### src/rtl/apb_pkg.sv
// Shared APB completer types: FSM state, PPROT bit positions and the
// data-width dependent address LSB.
package apb_pkg;

  typedef enum logic {
    IDLE,
    ACCESS
  } state_e;

  localparam int PROT_PRIV  = 0;
  localparam int PROT_NSEC  = 1;
  localparam int PROT_INSTR = 2;

  // Lowest PADDR bit that selects a register (byte offset bits below it).
  function automatic int lsb_of(input int data_w);
    return $clog2(data_w / 8);
  endfunction

endpackage

### src/rtl/apb_strb_reg.sv
// Purpose: one DATA_W register with per-byte write strobes and a write pulse.
// Latency: data committed at the write edge, pulse high the following cycle.
// Backpressure: none, accepts a write every cycle.
module apb_strb_reg #(
  parameter int                DATA_W    = 32,
  parameter logic [DATA_W-1:0] RESET_VAL = '0
) (
  input  logic                  clk,
  input  logic                  rst_n,
  input  logic                  we,
  input  logic [DATA_W/8-1:0]   strb,
  input  logic [DATA_W-1:0]     wdata,
  output logic [DATA_W-1:0]     q,
  output logic                  pulse
);

  always_ff @(posedge clk or negedge rst_n) begin
    if (!rst_n) begin
      q     <= RESET_VAL;
      pulse <= 1'b0;
    end else begin
      // An all-zero strobe is a no-op write and must not look like an update.
      pulse <= we && (|strb);
      if (we) begin
        for (int b = 0; b < DATA_W / 8; b++) begin
          if (strb[b]) q[b*8 +: 8] <= wdata[b*8 +: 8];
        end
      end
    end
  end

endmodule

### src/rtl/apb_reg_completer.sv
// Purpose: APB4 completer terminating one port in NUM_REGS strobe-writable registers.
// Latency: setup + (WAIT_STATES+1) access cycles; wr_pulse one cycle after completion.
// Backpressure: PREADY held low for WAIT_STATES access cycles, registered.
module apb_reg_completer
  import apb_pkg::*;
#(
  parameter int                ADDR_W      = 12,
  parameter int                DATA_W      = 32,
  parameter int                NUM_REGS    = 8,
  parameter int                WAIT_STATES = 0,
  parameter bit                PROT_CHECK  = 1'b1,
  parameter logic [DATA_W-1:0] RESET_VAL   = '0
) (
  input  logic                         PCLK,
  input  logic                         PRESETn,
  input  logic                         PSEL,
  input  logic                         PENABLE,
  input  logic [ADDR_W-1:0]            PADDR,
  input  logic                         PWRITE,
  input  logic [DATA_W-1:0]            PWDATA,
  input  logic [DATA_W/8-1:0]          PSTRB,
  input  logic [2:0]                   PPROT,
  output logic [DATA_W-1:0]            PRDATA,
  output logic                         PREADY,
  output logic                         PSLVERR,
  output logic [NUM_REGS*DATA_W-1:0]   reg_q,
  output logic [NUM_REGS-1:0]          wr_pulse
);

  localparam int LSB   = lsb_of(DATA_W);
  localparam int IDX_W = ADDR_W - LSB;

  typedef struct packed {
    logic [IDX_W-1:0] idx;
    logic             err;
    logic             write;
  } txn_t;

  state_e              state_q, state_d;
  logic [3:0]          cnt_q, cnt_d;
  logic                ready_q, ready_d;
  txn_t                txn_q, txn_d;
  logic [IDX_W-1:0]    idx;
  logic                misalign;
  logic                err;
  logic                wr_go;
  logic [NUM_REGS-1:0] we;
  logic [DATA_W-1:0]   regs [NUM_REGS];
  logic [DATA_W-1:0]   rd_dat;
  logic                unused_prot;

  assign idx         = PADDR[ADDR_W-1:LSB];
  assign unused_prot = PPROT[PROT_NSEC] ^ PPROT[PROT_INSTR];

  if (LSB > 0) begin : g_align
    assign misalign = |PADDR[LSB-1:0];
  end else begin : g_noalign
    assign misalign = 1'b0;
  end

  assign err = (int'(idx) >= NUM_REGS) | misalign |
               (PROT_CHECK & PWRITE & ~PPROT[PROT_PRIV]);

  always_comb begin
    state_d = state_q;
    cnt_d   = cnt_q;
    ready_d = 1'b0;
    txn_d   = txn_q;
    unique case (state_q)
      IDLE: begin
        if (PSEL && !PENABLE) begin
          state_d     = ACCESS;
          cnt_d       = 4'(WAIT_STATES);
          ready_d     = (WAIT_STATES == 0);
          txn_d.idx   = idx;
          txn_d.err   = err;
          txn_d.write = PWRITE;
        end
      end
      ACCESS: begin
        // Losing PSEL mid-access abandons the transfer silently.
        if (!PSEL || ready_q) begin
          state_d = IDLE;
          cnt_d   = '0;
        end else begin
          cnt_d   = cnt_q - 4'd1;
          ready_d = (cnt_q == 4'd1);
        end
      end
      default: state_d = IDLE;
    endcase
  end

  always_ff @(posedge PCLK or negedge PRESETn) begin
    if (!PRESETn) begin
      state_q <= IDLE;
      cnt_q   <= '0;
      ready_q <= 1'b0;
      txn_q   <= '0;
    end else begin
      state_q <= state_d;
      cnt_q   <= cnt_d;
      ready_q <= ready_d;
      txn_q   <= txn_d;
    end
  end

  assign wr_go = (state_q == ACCESS) & PSEL & PENABLE & ready_q &
                 txn_q.write & ~txn_q.err;

  for (genvar i = 0; i < NUM_REGS; i++) begin : g_reg
    assign we[i] = wr_go && (txn_q.idx == IDX_W'(i));

    apb_strb_reg #(
      .DATA_W    (DATA_W),
      .RESET_VAL (RESET_VAL)
    ) u_reg (
      .clk   (PCLK),
      .rst_n (PRESETn),
      .we    (we[i]),
      .strb  (PSTRB),
      .wdata (PWDATA),
      .q     (regs[i]),
      .pulse (wr_pulse[i])
    );

    assign reg_q[i*DATA_W +: DATA_W] = regs[i];
  end

  always_comb begin
    rd_dat = '0;
    for (int i = 0; i < NUM_REGS; i++) begin
      if (txn_q.idx == IDX_W'(i)) rd_dat = regs[i];
    end
  end

  assign PREADY  = ready_q;
  assign PSLVERR = ready_q & txn_q.err;
  assign PRDATA  = (ready_q && !txn_q.err && !txn_q.write) ? rd_dat : '0;

endmodule
### config.mk
export PLATFORM = ihp-sg13g2
export DESIGN_NAME = apb_reg_completer
export DESIGN_NICKNAME = d
export VERILOG_FILES = /design/src/rtl/apb_pkg.sv /design/src/rtl/apb_strb_reg.sv /design/src/rtl/apb_reg_completer.sv
export SDC_FILE = /design/constraint.sdc
export NUM_CORES = 1
export LEC_CHECK = 0
export ABC_AREA = 1
export ABC_CLOCK_PERIOD_IN_PS = 1600
export BUFFER_PORTS_ARGS = -buffer_cell sg13g2_buf_2
export CORE_ASPECT_RATIO = 1.4
export CORE_MARGIN = 25
export CORE_UTILIZATION = 57
export CTS_CLUSTER_DIAMETER = 100
export DETAILED_ROUTE_END_ITERATION = 8
export GPL_TIMING_DRIVEN = 0
export PLACE_DENSITY = 0.79
export RECOVER_POWER = 50
export SLEW_MARGIN = 20
export SYNTH_ARGS = -nofsm -noshare
export SYNTH_HDL_FRONTEND = slang
export SYNTH_HIERARCHICAL = 1
export SYNTH_SLANG_ARGS = --single-unit
### constraint.sdc
create_clock -name PCLK -period 1.6 [get_ports PCLK]
set_input_delay 0.24 -clock PCLK [delete_from_list [all_inputs] [get_ports PCLK]]
set_output_delay 0.24 -clock PCLK [all_outputs]
set_load 0.05 [all_outputs]
==> impl_metrics.env, run 1 <==
export IMPL_first_global_vias=16900
export IMPL_holdPathStages=3
export IMPL_drtIter0Drc=2115
export IMPL_r2r_cells=17
export IMPL_period_minus_slack_ns=1.99
export IMPL_peakVddDrop_v=0.00824
export IMPL_slew_headroom_pct=87.7
export IMPL_wl_mm=120
export IMPL_die_w_um=249
export IMPL_holdBufCountCts=0
export IMPL_synthDistinctLibCells=23
export IMPL_register_area_um2=13800
export IMPL_wl_metal2_mm=50.9
export IMPL_syn_avg_cell_area_um2=15.0
export IMPL_end_kind="register"
export IMPL_worstSetupStartpointType="register"
export IMPL_hold_end="g_reg[5].u_reg/q[28]"
export IMPL_multi_input_comb_area_um2=13900
export IMPL_holdCritStartpoint="PSTRB[3]"
export IMPL_ys_warn_count=11
export IMPL_core_um2=54700
export IMPL_final_util_pct=81.0
export IMPL_io_buffer_count=347
export IMPL_overflow=0
export IMPL_htreeDepth=3
export IMPL_synthCells=2099
export IMPL_dr_wl_metal4_mm=20.6
export IMPL_nNetsFinal=2834
export IMPL_globalplace_congestion=0.557
export IMPL_die_area_um2=81700
export IMPL_ant_nets=0
export IMPL_wl_metal3_mm=47.7
export IMPL_antenna_cells=0
export IMPL_vias=18800
export IMPL_grt_start_max_net_pins=9
export IMPL_syn_nets=2155
export IMPL_hold_viol=0
export IMPL_worst_pin_slew_ns=0.309
export IMPL_reg2reg_slack_ns=-0.39
export IMPL_post_route_period_util_pct=124
export IMPL_p_leak_nw=1150
export IMPL_drt_first_pass_iters=5
export IMPL_cp_data_required_time_ns=1.79
export IMPL_r2r_start="txn_q[4]"
export IMPL_ys_ff_latch=282
export IMPL_wl_per_cell_um=43.0
export IMPL_violations="negative setup slack"
export IMPL_drv_slew=0
export IMPL_fin_ws_ns=-0.387
export IMPL_synth_area_um2=31500
export IMPL_cts_buffers=45
export IMPL_hp_class="primary input to register"
export IMPL_grt_first_pass_wirelength_mm=153
export IMPL_clock_latency_ns=0.33
export IMPL_syn2layout_area_growth_pct=40.5
export IMPL_setup_worst_path_start="txn_q[4]"
export IMPL_root_buffer="buf_8"
export IMPL_finClkSkew_ns=0.0139
export IMPL_fmax_mhz=503
export IMPL_viasPerCell=6.76
export IMPL_path_class="register to register"
export IMPL_cap_violations=0
export IMPL_grt_use_total_pct=17.6
export IMPL_cts_clk_slew_worst_paths_ns=0.03
export IMPL_drive_gt1_share_pct=37.2
export IMPL_num_io_pins=354
export IMPL_drv_fanout=0
export IMPL_ys_seq_area_share_pct=43.8
export IMPL_route_detailed_drc=0
export IMPL_clockBufferDepth=3
export IMPL_rsz0062_at_grt="yes"
export IMPL_rows=73
export IMPL_hpwlAfterDp_mm=87.9
export IMPL_cts_tree="done"
export IMPL_initial_core_util_pct=57.7
export IMPL_fill_cells=1982
export IMPL_finalSetupViolCount=247
export IMPL_reg2reg_to="g_reg[7].u_reg/q[0]"
export IMPL_outcome="complete, but fails checks"
export IMPL_clock_sinks=282
export IMPL_nWellTaps=0
export IMPL_power_density_nw_per_um2=407
export IMPL_dieHeight_um=328
export IMPL_finalSetupTns_ns=-44.29
export IMPL_arrival_ns=2.18
export IMPL_cp_max_fo=8
export IMPL_grt_antenna_before_repair=0
## cell type report
type                    instances  share of cell area, %
repair buffers                633                   20.3
multi-input cells            1404                   31.3
flip-flops and latches        282                   31.2
inverters                     281                   3.54
clock buffers                  50                   4.68
plain buffers                 131                   8.95
## through the flow
| step | std cells | area, um2 | hold WS, ns | total power [mW] | setup slack [ns] |
|---|---|---|---|---|---|
| detailed placement | 2622 | 36000 | 0.288 | 11.3 | -1.36 |
| finish | 2781 | 44300 | 0.0939 | 18.0 | -0.387 |
| floorplan | 2099 | 31500 | 0.274 | 10.6 | 0.318 |
| global placement | 2446 | 34700 | 0.284 | 11.2 | -2.36 |
| global route | 2781 | 44300 | 0.0722 | 18.3 | -0.504 |
| CTS | 2714 | 41700 | 0.0804 | 17.8 | -0.341 |
## sequential cells by signal, indices dropped and copies added (netlist names)
name,flops
PREADY,1
cnt_q,4
g.u_reg/pulse,8
g.u_reg/q,256
state_q,1
txn_q,12
## critical path, stage by stage, from the launching register on
cell      delay (ns)
dfrbpq_2        0.20
inv_4           0.03
nor2_2          0.05
nand3_1         0.14
buf_4           0.15
buf_16          0.09
buf_16          0.09
buf_16          0.08
buf_16          0.08
buf_16          0.07
buf_16          0.07
nor3_2          0.17
buf_16          0.13
buf_16          0.09
buf_16          0.08
buf_16          0.07
nand3_1         0.14
nand2_1         0.11
## worst max path at each step
stage	end	slack [ns]	cells after the start
after floorplan	g_reg[0].u_reg/q[10]	0.32	10
after global placement	g_reg[3].u_reg/q[28]	-2.36	1
after detailed placement	g_reg[7].u_reg/pulse	-1.36	14
after CTS	PRDATA[30]	-0.34	14
after global routing	PRDATA[10]	-0.50	14
final	g_reg[7].u_reg/q[0]	-0.39	17
## cell families (layout without fill, tap and decap cells)
logic type / count (synthesis) / count (layout) / share of synthesized area (%)
flops: 282 / 282 / 43.8
simple gates: 1378 / 1378 / 39.7
buf+inv: 413 / 1095 / 15.6
mux: 5 / 5 / 0.288
compound gates: 21 / 21 / 0.610
## power by group
group | switching (mW) | internal [mW]
Combinational | 1.09 | 0.840
Clock | 2.25 | 4.12
Sequential | 0.0477 | 9.67
## routing by layer
layer | part of all wire (%) | global-route usage (%) | up-vias
Metal1 | - | - | 8218
Metal2 | 43 | 41.2 | 8908
Metal3 | 40 | 25.7 | 1601
Metal4 | 17 | 5.38 | 66
Metal5 | 0.34 | 0 | -
## cell usage in the layout, fill, tap and decap left out
cell,n
inv_1,275
o21ai_1,6
and3_1,1
inv_8,2
nor3_1,80
nor4_1,2
nor2_2,45
nor3_2,187
buf_2,175
buf_16,165
inv_4,2
a22oi_1,1
dfrbpq_2,5
buf_1,299
nand2_1,377
a21oi_2,6
nor2b_2,32
mux2_1,5
nand3_1,264
nand2_2,239
a21oi_1,8
inv_2,2
buf_8,140
nand4_1,2
dfrbpq_1,277
nor2_1,149
buf_4,35
## repair_timing
item / in CTS / in global routing
pin swaps: 97 / 144
setup buffers: 42 / 70
setup endpoints to repair: 296 / 293
gates resized for setup: 425 / 318
## synthesized netlist by cell type
library cell,instances,area (um2)
nor3_1,105,953
mux2_1,5,90.7
buf_16,28,1270
o21ai_1,6,54.4
dfrbpq_1,282,13800
buf_4,16,232
nand3_1,264,2400
buf_2,8,72.6
nor3_2,162,2650
a22oi_1,1,10.8
nand4_1,2,21.8
buf_1,5,36.3
nor2_1,184,1340
inv_1,280,1520
nor4_1,2,21.8
nand2_2,43,468
a21oi_1,14,127
buf_8,75,1770
nand2_1,573,4160
inv_2,1,7.26
nor2b_2,32,406
and3_1,1,12.7
nor2_2,10,109
No activity file was read; power rests on OpenSTA's default activity.
==> inputs of run 2 (changes only) <==
- PLACE_DENSITY: 0.79 -> not set
- PLACE_DENSITY_LB_ADDON: not set -> 0.3
==> run 2 against run 1 <==
- flip-flop and latch count is the same
- global-route usage shrank 0.15 points
- first-iteration DRC count shrank 4.3%
- the flow still finishes with violations (negative setup slack)
==> impl_metrics.env, run 2 (synthesis gave the netlist of run 1 again) <==
export IMPL_die_w_um=249
export IMPL_p_leak_nw=1190
export IMPL_drv_fanout=0
export IMPL_final_util_pct=77.7
export IMPL_holdBufCountCts=0
export IMPL_vias=18300
export IMPL_overflow=0
export IMPL_cp_data_required_time_ns=1.36
export IMPL_p_total_mw=18.0
export IMPL_grt_start_max_net_pins=9
export IMPL_power_density_nw_per_um2=423
export IMPL_rows=73
export IMPL_num_io_pins=354
export IMPL_cp_max_fo=8
export IMPL_finalSetupViolCount=187
export IMPL_cts_tree="done"
export IMPL_root_buffer="buf_8"
export IMPL_wl_per_cell_um=41.3
export IMPL_cpMaxStageDelayCell="dfrbpq_2"
export IMPL_r2r_cells=16
export IMPL_io_buffer_count=347
export IMPL_dp_cells=2621
export IMPL_htreeDepth=3
export IMPL_die_area_um2=81700
export IMPL_initial_core_util_pct=57.7
export IMPL_fin_cells=2738
export IMPL_post_route_period_util_pct=120
export IMPL_outcome="complete, but fails checks"
export IMPL_arrival_ns=1.68
export IMPL_antenna_cells=0
export IMPL_holdPathStages=3
export IMPL_drv_slew=0
export IMPL_r2r_start="txn_q[8]"
export IMPL_largest_reg_flops=256
export IMPL_peakVddDrop_v=0.0121
export IMPL_fin_ws_ns=-0.325
export IMPL_syn2layout_area_growth_pct=34.8
export IMPL_path_cells="nor2_2, nand3_1, buf_4, buf_16, buf_16, buf_16, buf_16, nor3_2, nor2_2, nand2_2, nor2_2, nor2b_2, buf_8"
export IMPL_design_area_um2=42500
export IMPL_worstSetupStartpointType="register"
export IMPL_route_detailed_drc=0
export IMPL_slew_headroom_pct=87.5
export IMPL_drtIter0Drc=2023
export IMPL_hold_end="g_reg[6].u_reg/q[31]"
export IMPL_core_um2=54700
export IMPL_violations="negative setup slack"
export IMPL_drive_gt1_share_pct=30.7
export IMPL_reg_top3="g.u_reg/q (256), txn_q (12), g.u_reg/pulse (8)"
export IMPL_clock_sinks=282
export IMPL_grt_use_total_pct=17.4
export IMPL_hpwlAfterDp_mm=88.0
export IMPL_hold_viol=0
export IMPL_reg2reg_slack_ns=-0.18
export IMPL_holdCritStartpoint="PSTRB[3]"
export IMPL_hp_class="primary input to register"
export IMPL_place_area_um2=36000
export IMPL_viasPerCell=6.67
export IMPL_hold_ws_ns=0.0981
export IMPL_finClkSkew_ns=0.00989
export IMPL_cap_violations=0
export IMPL_wl_mm=113
export IMPL_fill_cells=2197
export IMPL_drt_first_pass_iters=5
export IMPL_wl_metal3_mm=46.0
export IMPL_clockBufferDepth=3
export IMPL_maxUsedRoutingLayer="Metal5"
export IMPL_grt_antenna_before_repair=0
export IMPL_fmax_mhz=520
export IMPL_reg2reg_to="g_reg[4].u_reg/q[22]"
export IMPL_clock_latency_ns=0.32
export IMPL_mostFrequentLayoutCells="nand2_1 (511), buf_1 (312), inv_1 (278)"
export IMPL_registers_top_by_ff_count="g.u_reg/q"
export IMPL_cts_clk_slew_worst_paths_ns=0.02
export IMPL_nWellTaps=0
export IMPL_nNetsFinal=2791
export IMPL_worst_pin_slew_ns=0.313
export IMPL_end_kind="primary output"
export IMPL_max_stage_delay_ns=0.18
export IMPL_layout_commonest_cell="nand2_1"
export IMPL_first_global_vias=16600
export IMPL_dr_wl_metal4_mm=16.1
export IMPL_grt_first_pass_wirelength_mm=152
export IMPL_wl_metal2_mm=50.6
export IMPL_period_minus_slack_ns=1.92
export IMPL_path_class="register to primary output"
export IMPL_cpMostUsedCell="buf_16"
export IMPL_dieHeight_um=328
export IMPL_cts_buffers=45
export IMPL_ant_nets=0
export IMPL_rsz0062_at_grt="yes"
export IMPL_globalplace_congestion=0.553
==> run 2: cell count changes in the layout (fill, tap and decap cells not counted), sizes merged <==
cell,before,now
buf,814,771
==> run 2: through the flow <==
stage | setup slack (ns) | TNS [ns]
6_report | -0.325 | -23.28
5_1_grt | -0.453 | -41.90
4_1_cts | -0.355 | -12.76
3_5_place_dp | -1.37 | -301.02
3_3_place_gp | -2.32 | -631.31
2_1_floorplan | 0.318 | 0
==> run 2: power by group <==
group,switching [mW],total (mW),internal [mW]
combinational,1.08,1.92,0.837
sequential,0.0478,9.72,9.67
clock,2.23,6.35,4.12
==> run 2: how the worst max path moves through the flow <==
| stage | startpoint | endpoint | slack, ns |
|---|---|---|---|
| final | txn_q[8] | PRDATA[4] | -0.32 |
| after global routing | txn_q[8] | PRDATA[23] | -0.45 |
| after CTS | txn_q[6] | PRDATA[30] | -0.36 |
| after detailed placement | txn_q[10] | g_reg[7].u_reg/pulse | -1.37 |
| after global placement | PRESETn | g_reg[4].u_reg/q[28] | -2.32 |
| after floorplan | txn_q[4] | g_reg[0].u_reg/q[10] | 0.32 |
==> run 2: layer usage <==
layer | track usage [%] | vias up
Metal1 | - | 8126
Metal2 | 41.9 | 8674
Metal3 | 25.3 | 1436
Metal4 | 4.60 | 40
Metal5 | 0 | -
==> run 2: critical path: cells and delay by family, from the launching register on <==
kind	cells	cell delay, ns
AND/OR/NAND/NOR	7	0.61
buffers and inverters	6	0.57
flip-flops	1	0.18
==> run 2: timing repair <==
item	in CTS	in global routing
setup buffers	32	38
resized for setup	413	142
endpoints found under the setup margin	296	279
pin swaps	92	103
==> run 2: area by class of cell <==
class                   instances  area [um2]  area share [%]
flip-flops and latches        282       13800            32.5
multi-input cells            1404       13400            31.4
plain buffers                 130        3800            8.94
clock buffers                  50        2070            4.88
repair buffers                591        7900            18.6
inverters                     281        1530            3.61
==> inputs of run 3 (changes only) <==
- GPL_TIMING_DRIVEN: 0 -> not set
==> run 3 against run 2 <==
- the flow still finishes with violations (negative setup slack)
- die area did not move
- via count fell by 11%
- final area fell by 9.0%
- power fell by 3.7%
- clock power fell by 2%
- non-clock buffer count fell by 35
- register-to-register slack improved by 0.21 ns
- core utilization fell by 7.0 points
- clock skew fell by 0.0018 ns
- sequential share of layout area rose by 3.2 points
- setup slack improved by 0.12 ns
- largest power group unchanged
==> impl_metrics.env, run 3 (synthesis gave the netlist of run 1 again) <==
export IMPL_worst_pin_slew_ns=0.281
export IMPL_drv_fanout=0
export IMPL_design_area_um2=38700
export IMPL_grt_use_total_pct=12.9
export IMPL_worstSetupStartpointType="register"
export IMPL_dr_wl_metal4_mm=5.52
export IMPL_dieHeight_um=328
export IMPL_die_w_um=249
export IMPL_fin_ws_ns=-0.205
export IMPL_layout_commonest_cell="nand2_1"
export IMPL_arrival_ns=1.56
export IMPL_globalplace_congestion=0.563
export IMPL_reg2reg_to="g_reg[2].u_reg/q[28]"
export IMPL_largest_reg_flops=256
export IMPL_p_leak_nw=1300
export IMPL_syn2layout_area_growth_pct=22.6
export IMPL_hold_ws_ns=0.133
export IMPL_antenna_cells=0
export IMPL_holdBufCountCts=0
export IMPL_post_route_period_util_pct=113
export IMPL_mostFrequentLayoutCells="nand2_1 (545), buf_1 (284), dfrbpq_1 (279)"
export IMPL_dp_cells=2616
export IMPL_finalSetupViolCount=32
export IMPL_ant_nets=0
export IMPL_endpoint="PRDATA[27]"
export IMPL_r2r_cells=14
export IMPL_power_density_nw_per_um2=448
export IMPL_peakVddDrop_v=0.0150
export IMPL_vias=16200
export IMPL_rsz0062_at_grt="yes"
export IMPL_htreeDepth=3
export IMPL_end_kind="primary output"
export IMPL_wl_metal2_mm=42.4
export IMPL_root_buffer="buf_8"
export IMPL_cp_data_required_time_ns=1.36
export IMPL_setup_worst_path_start="txn_q[10]"
export IMPL_nNetsFinal=2756
export IMPL_holdPathStages=3
export IMPL_path_class="register to primary output"
export IMPL_cp_max_fo=8
export IMPL_period_minus_slack_ns=1.80
export IMPL_num_io_pins=354
export IMPL_drt_first_pass_iters=5
export IMPL_drv_slew=0
export IMPL_clock_sinks=282
export IMPL_grt_start_max_net_pins=9
export IMPL_grt_first_pass_wirelength_mm=121
export IMPL_fin_cells=2703
export IMPL_fmax_mhz=554
export IMPL_drtIter0Drc=1160
export IMPL_final_util_pct=70.7
export IMPL_nWellTaps=0
export IMPL_p_total_mw=17.3
export IMPL_place_area_um2=34000
export IMPL_drive_gt1_share_pct=30.4
export IMPL_initial_core_util_pct=57.7
export IMPL_hpwlAfterDp_mm=64.3
export IMPL_finalSetupTns_ns=-4.40
export IMPL_reg2reg_slack_ns=0.03
export IMPL_registers_top_by_ff_count="g.u_reg/q"
export IMPL_grt_antenna_before_repair=0
export IMPL_wl_metal3_mm=34.9
export IMPL_r2r_start="txn_q[10]"
export IMPL_wl_mm=82.9
export IMPL_cap_violations=0
export IMPL_violations="negative setup slack"
export IMPL_finClkSkew_ns=0.00814
export IMPL_clockBufferDepth=3
export IMPL_rows=73
export IMPL_hp_class="primary input to register"
export IMPL_io_buffer_count=351
export IMPL_slew_headroom_pct=88.8
export IMPL_maxUsedRoutingLayer="Metal5"
export IMPL_cts_tree="done"
export IMPL_cts_buffers=45
export IMPL_core_um2=54700
export IMPL_cts_clk_slew_worst_paths_ns=0.03
export IMPL_reg_top3="g.u_reg/q (256), txn_q (12), g.u_reg/pulse (8)"
export IMPL_overflow=0
export IMPL_die_area_um2=81700
export IMPL_outcome="complete, but fails checks"
export IMPL_first_global_vias=15500
export IMPL_clock_latency_ns=0.31
export IMPL_route_detailed_drc=0
export IMPL_viasPerCell=6.01
export IMPL_hold_viol=0
export IMPL_wl_per_cell_um=30.7
export IMPL_place_ws_ns=-0.232
[run 3: cell types whose count changed in the layout (fill, tap and decap cells not counted), sizes merged]
cell  before  now
buf      771  736
[run 3: repair_timing]
item                                    in CTS  in global routing
hold endpoints to repair                     0                  0
setup buffers                               20                 19
endpoints found under the setup margin     134                198
gates resized for setup                    246                119
cloned                                       0                  0
pin swaps                                   42                 19
[run 3: worst min-delay path by stage]
| stage | to | start | slack (ns) |
|---|---|---|---|
| 2_1_floorplan | txn_q[4] | txn_q[4] | 0.27 |
| 3_3_place_gp | g_reg[4].u_reg/q[19] | g_reg[4].u_reg/q[19] | 0.29 |
| 3_5_place_dp | g_reg[7].u_reg/q[9] | g_reg[7].u_reg/q[9] | 0.29 |
| 4_1_cts | txn_q[4] | PADDR[4] | 0.09 |
| 5_1_grt | txn_q[4] | PADDR[4] | 0.09 |
| 6_report | txn_q[4] | PADDR[4] | 0.13 |
[run 3: report_power, final]
part	switching (mW)	total [mW]	internal, mW
clock network	2.13	6.25	4.12
registers	0.0460	9.72	9.67
logic	0.799	1.35	0.550
[run 3: final cells by class]
type                       instances  area (um2)
clock buffer                      50        2070
multi-input combinational       1404       13400
fill                            2527       16000
timing repair buffer             686        7790
sequential                       282       13800
inverter                         281        1530
[run 3: worst max-delay path, cell delays in order (launching register included)]
cell and delay, ns:
dfrbpq_2 0.18, nor2_2 0.09, buf_1 0.09, nand3_1 0.10, buf_2 0.11, buf_8 0.09, buf_4 0.10, nor3_1 0.14
nor2_1 0.09, nand2_2 0.04, nor2_2 0.04, nor2b_2 0.07, buf_8 0.11
[run 3: metal layers]
layer | global-route usage (%) | vias to the layer above
Metal4 | 0.628 | 6
Metal2 | 32.8 | 7476
Metal5 | 0 | -
Metal3 | 19.5 | 726
Metal1 | - | 8039
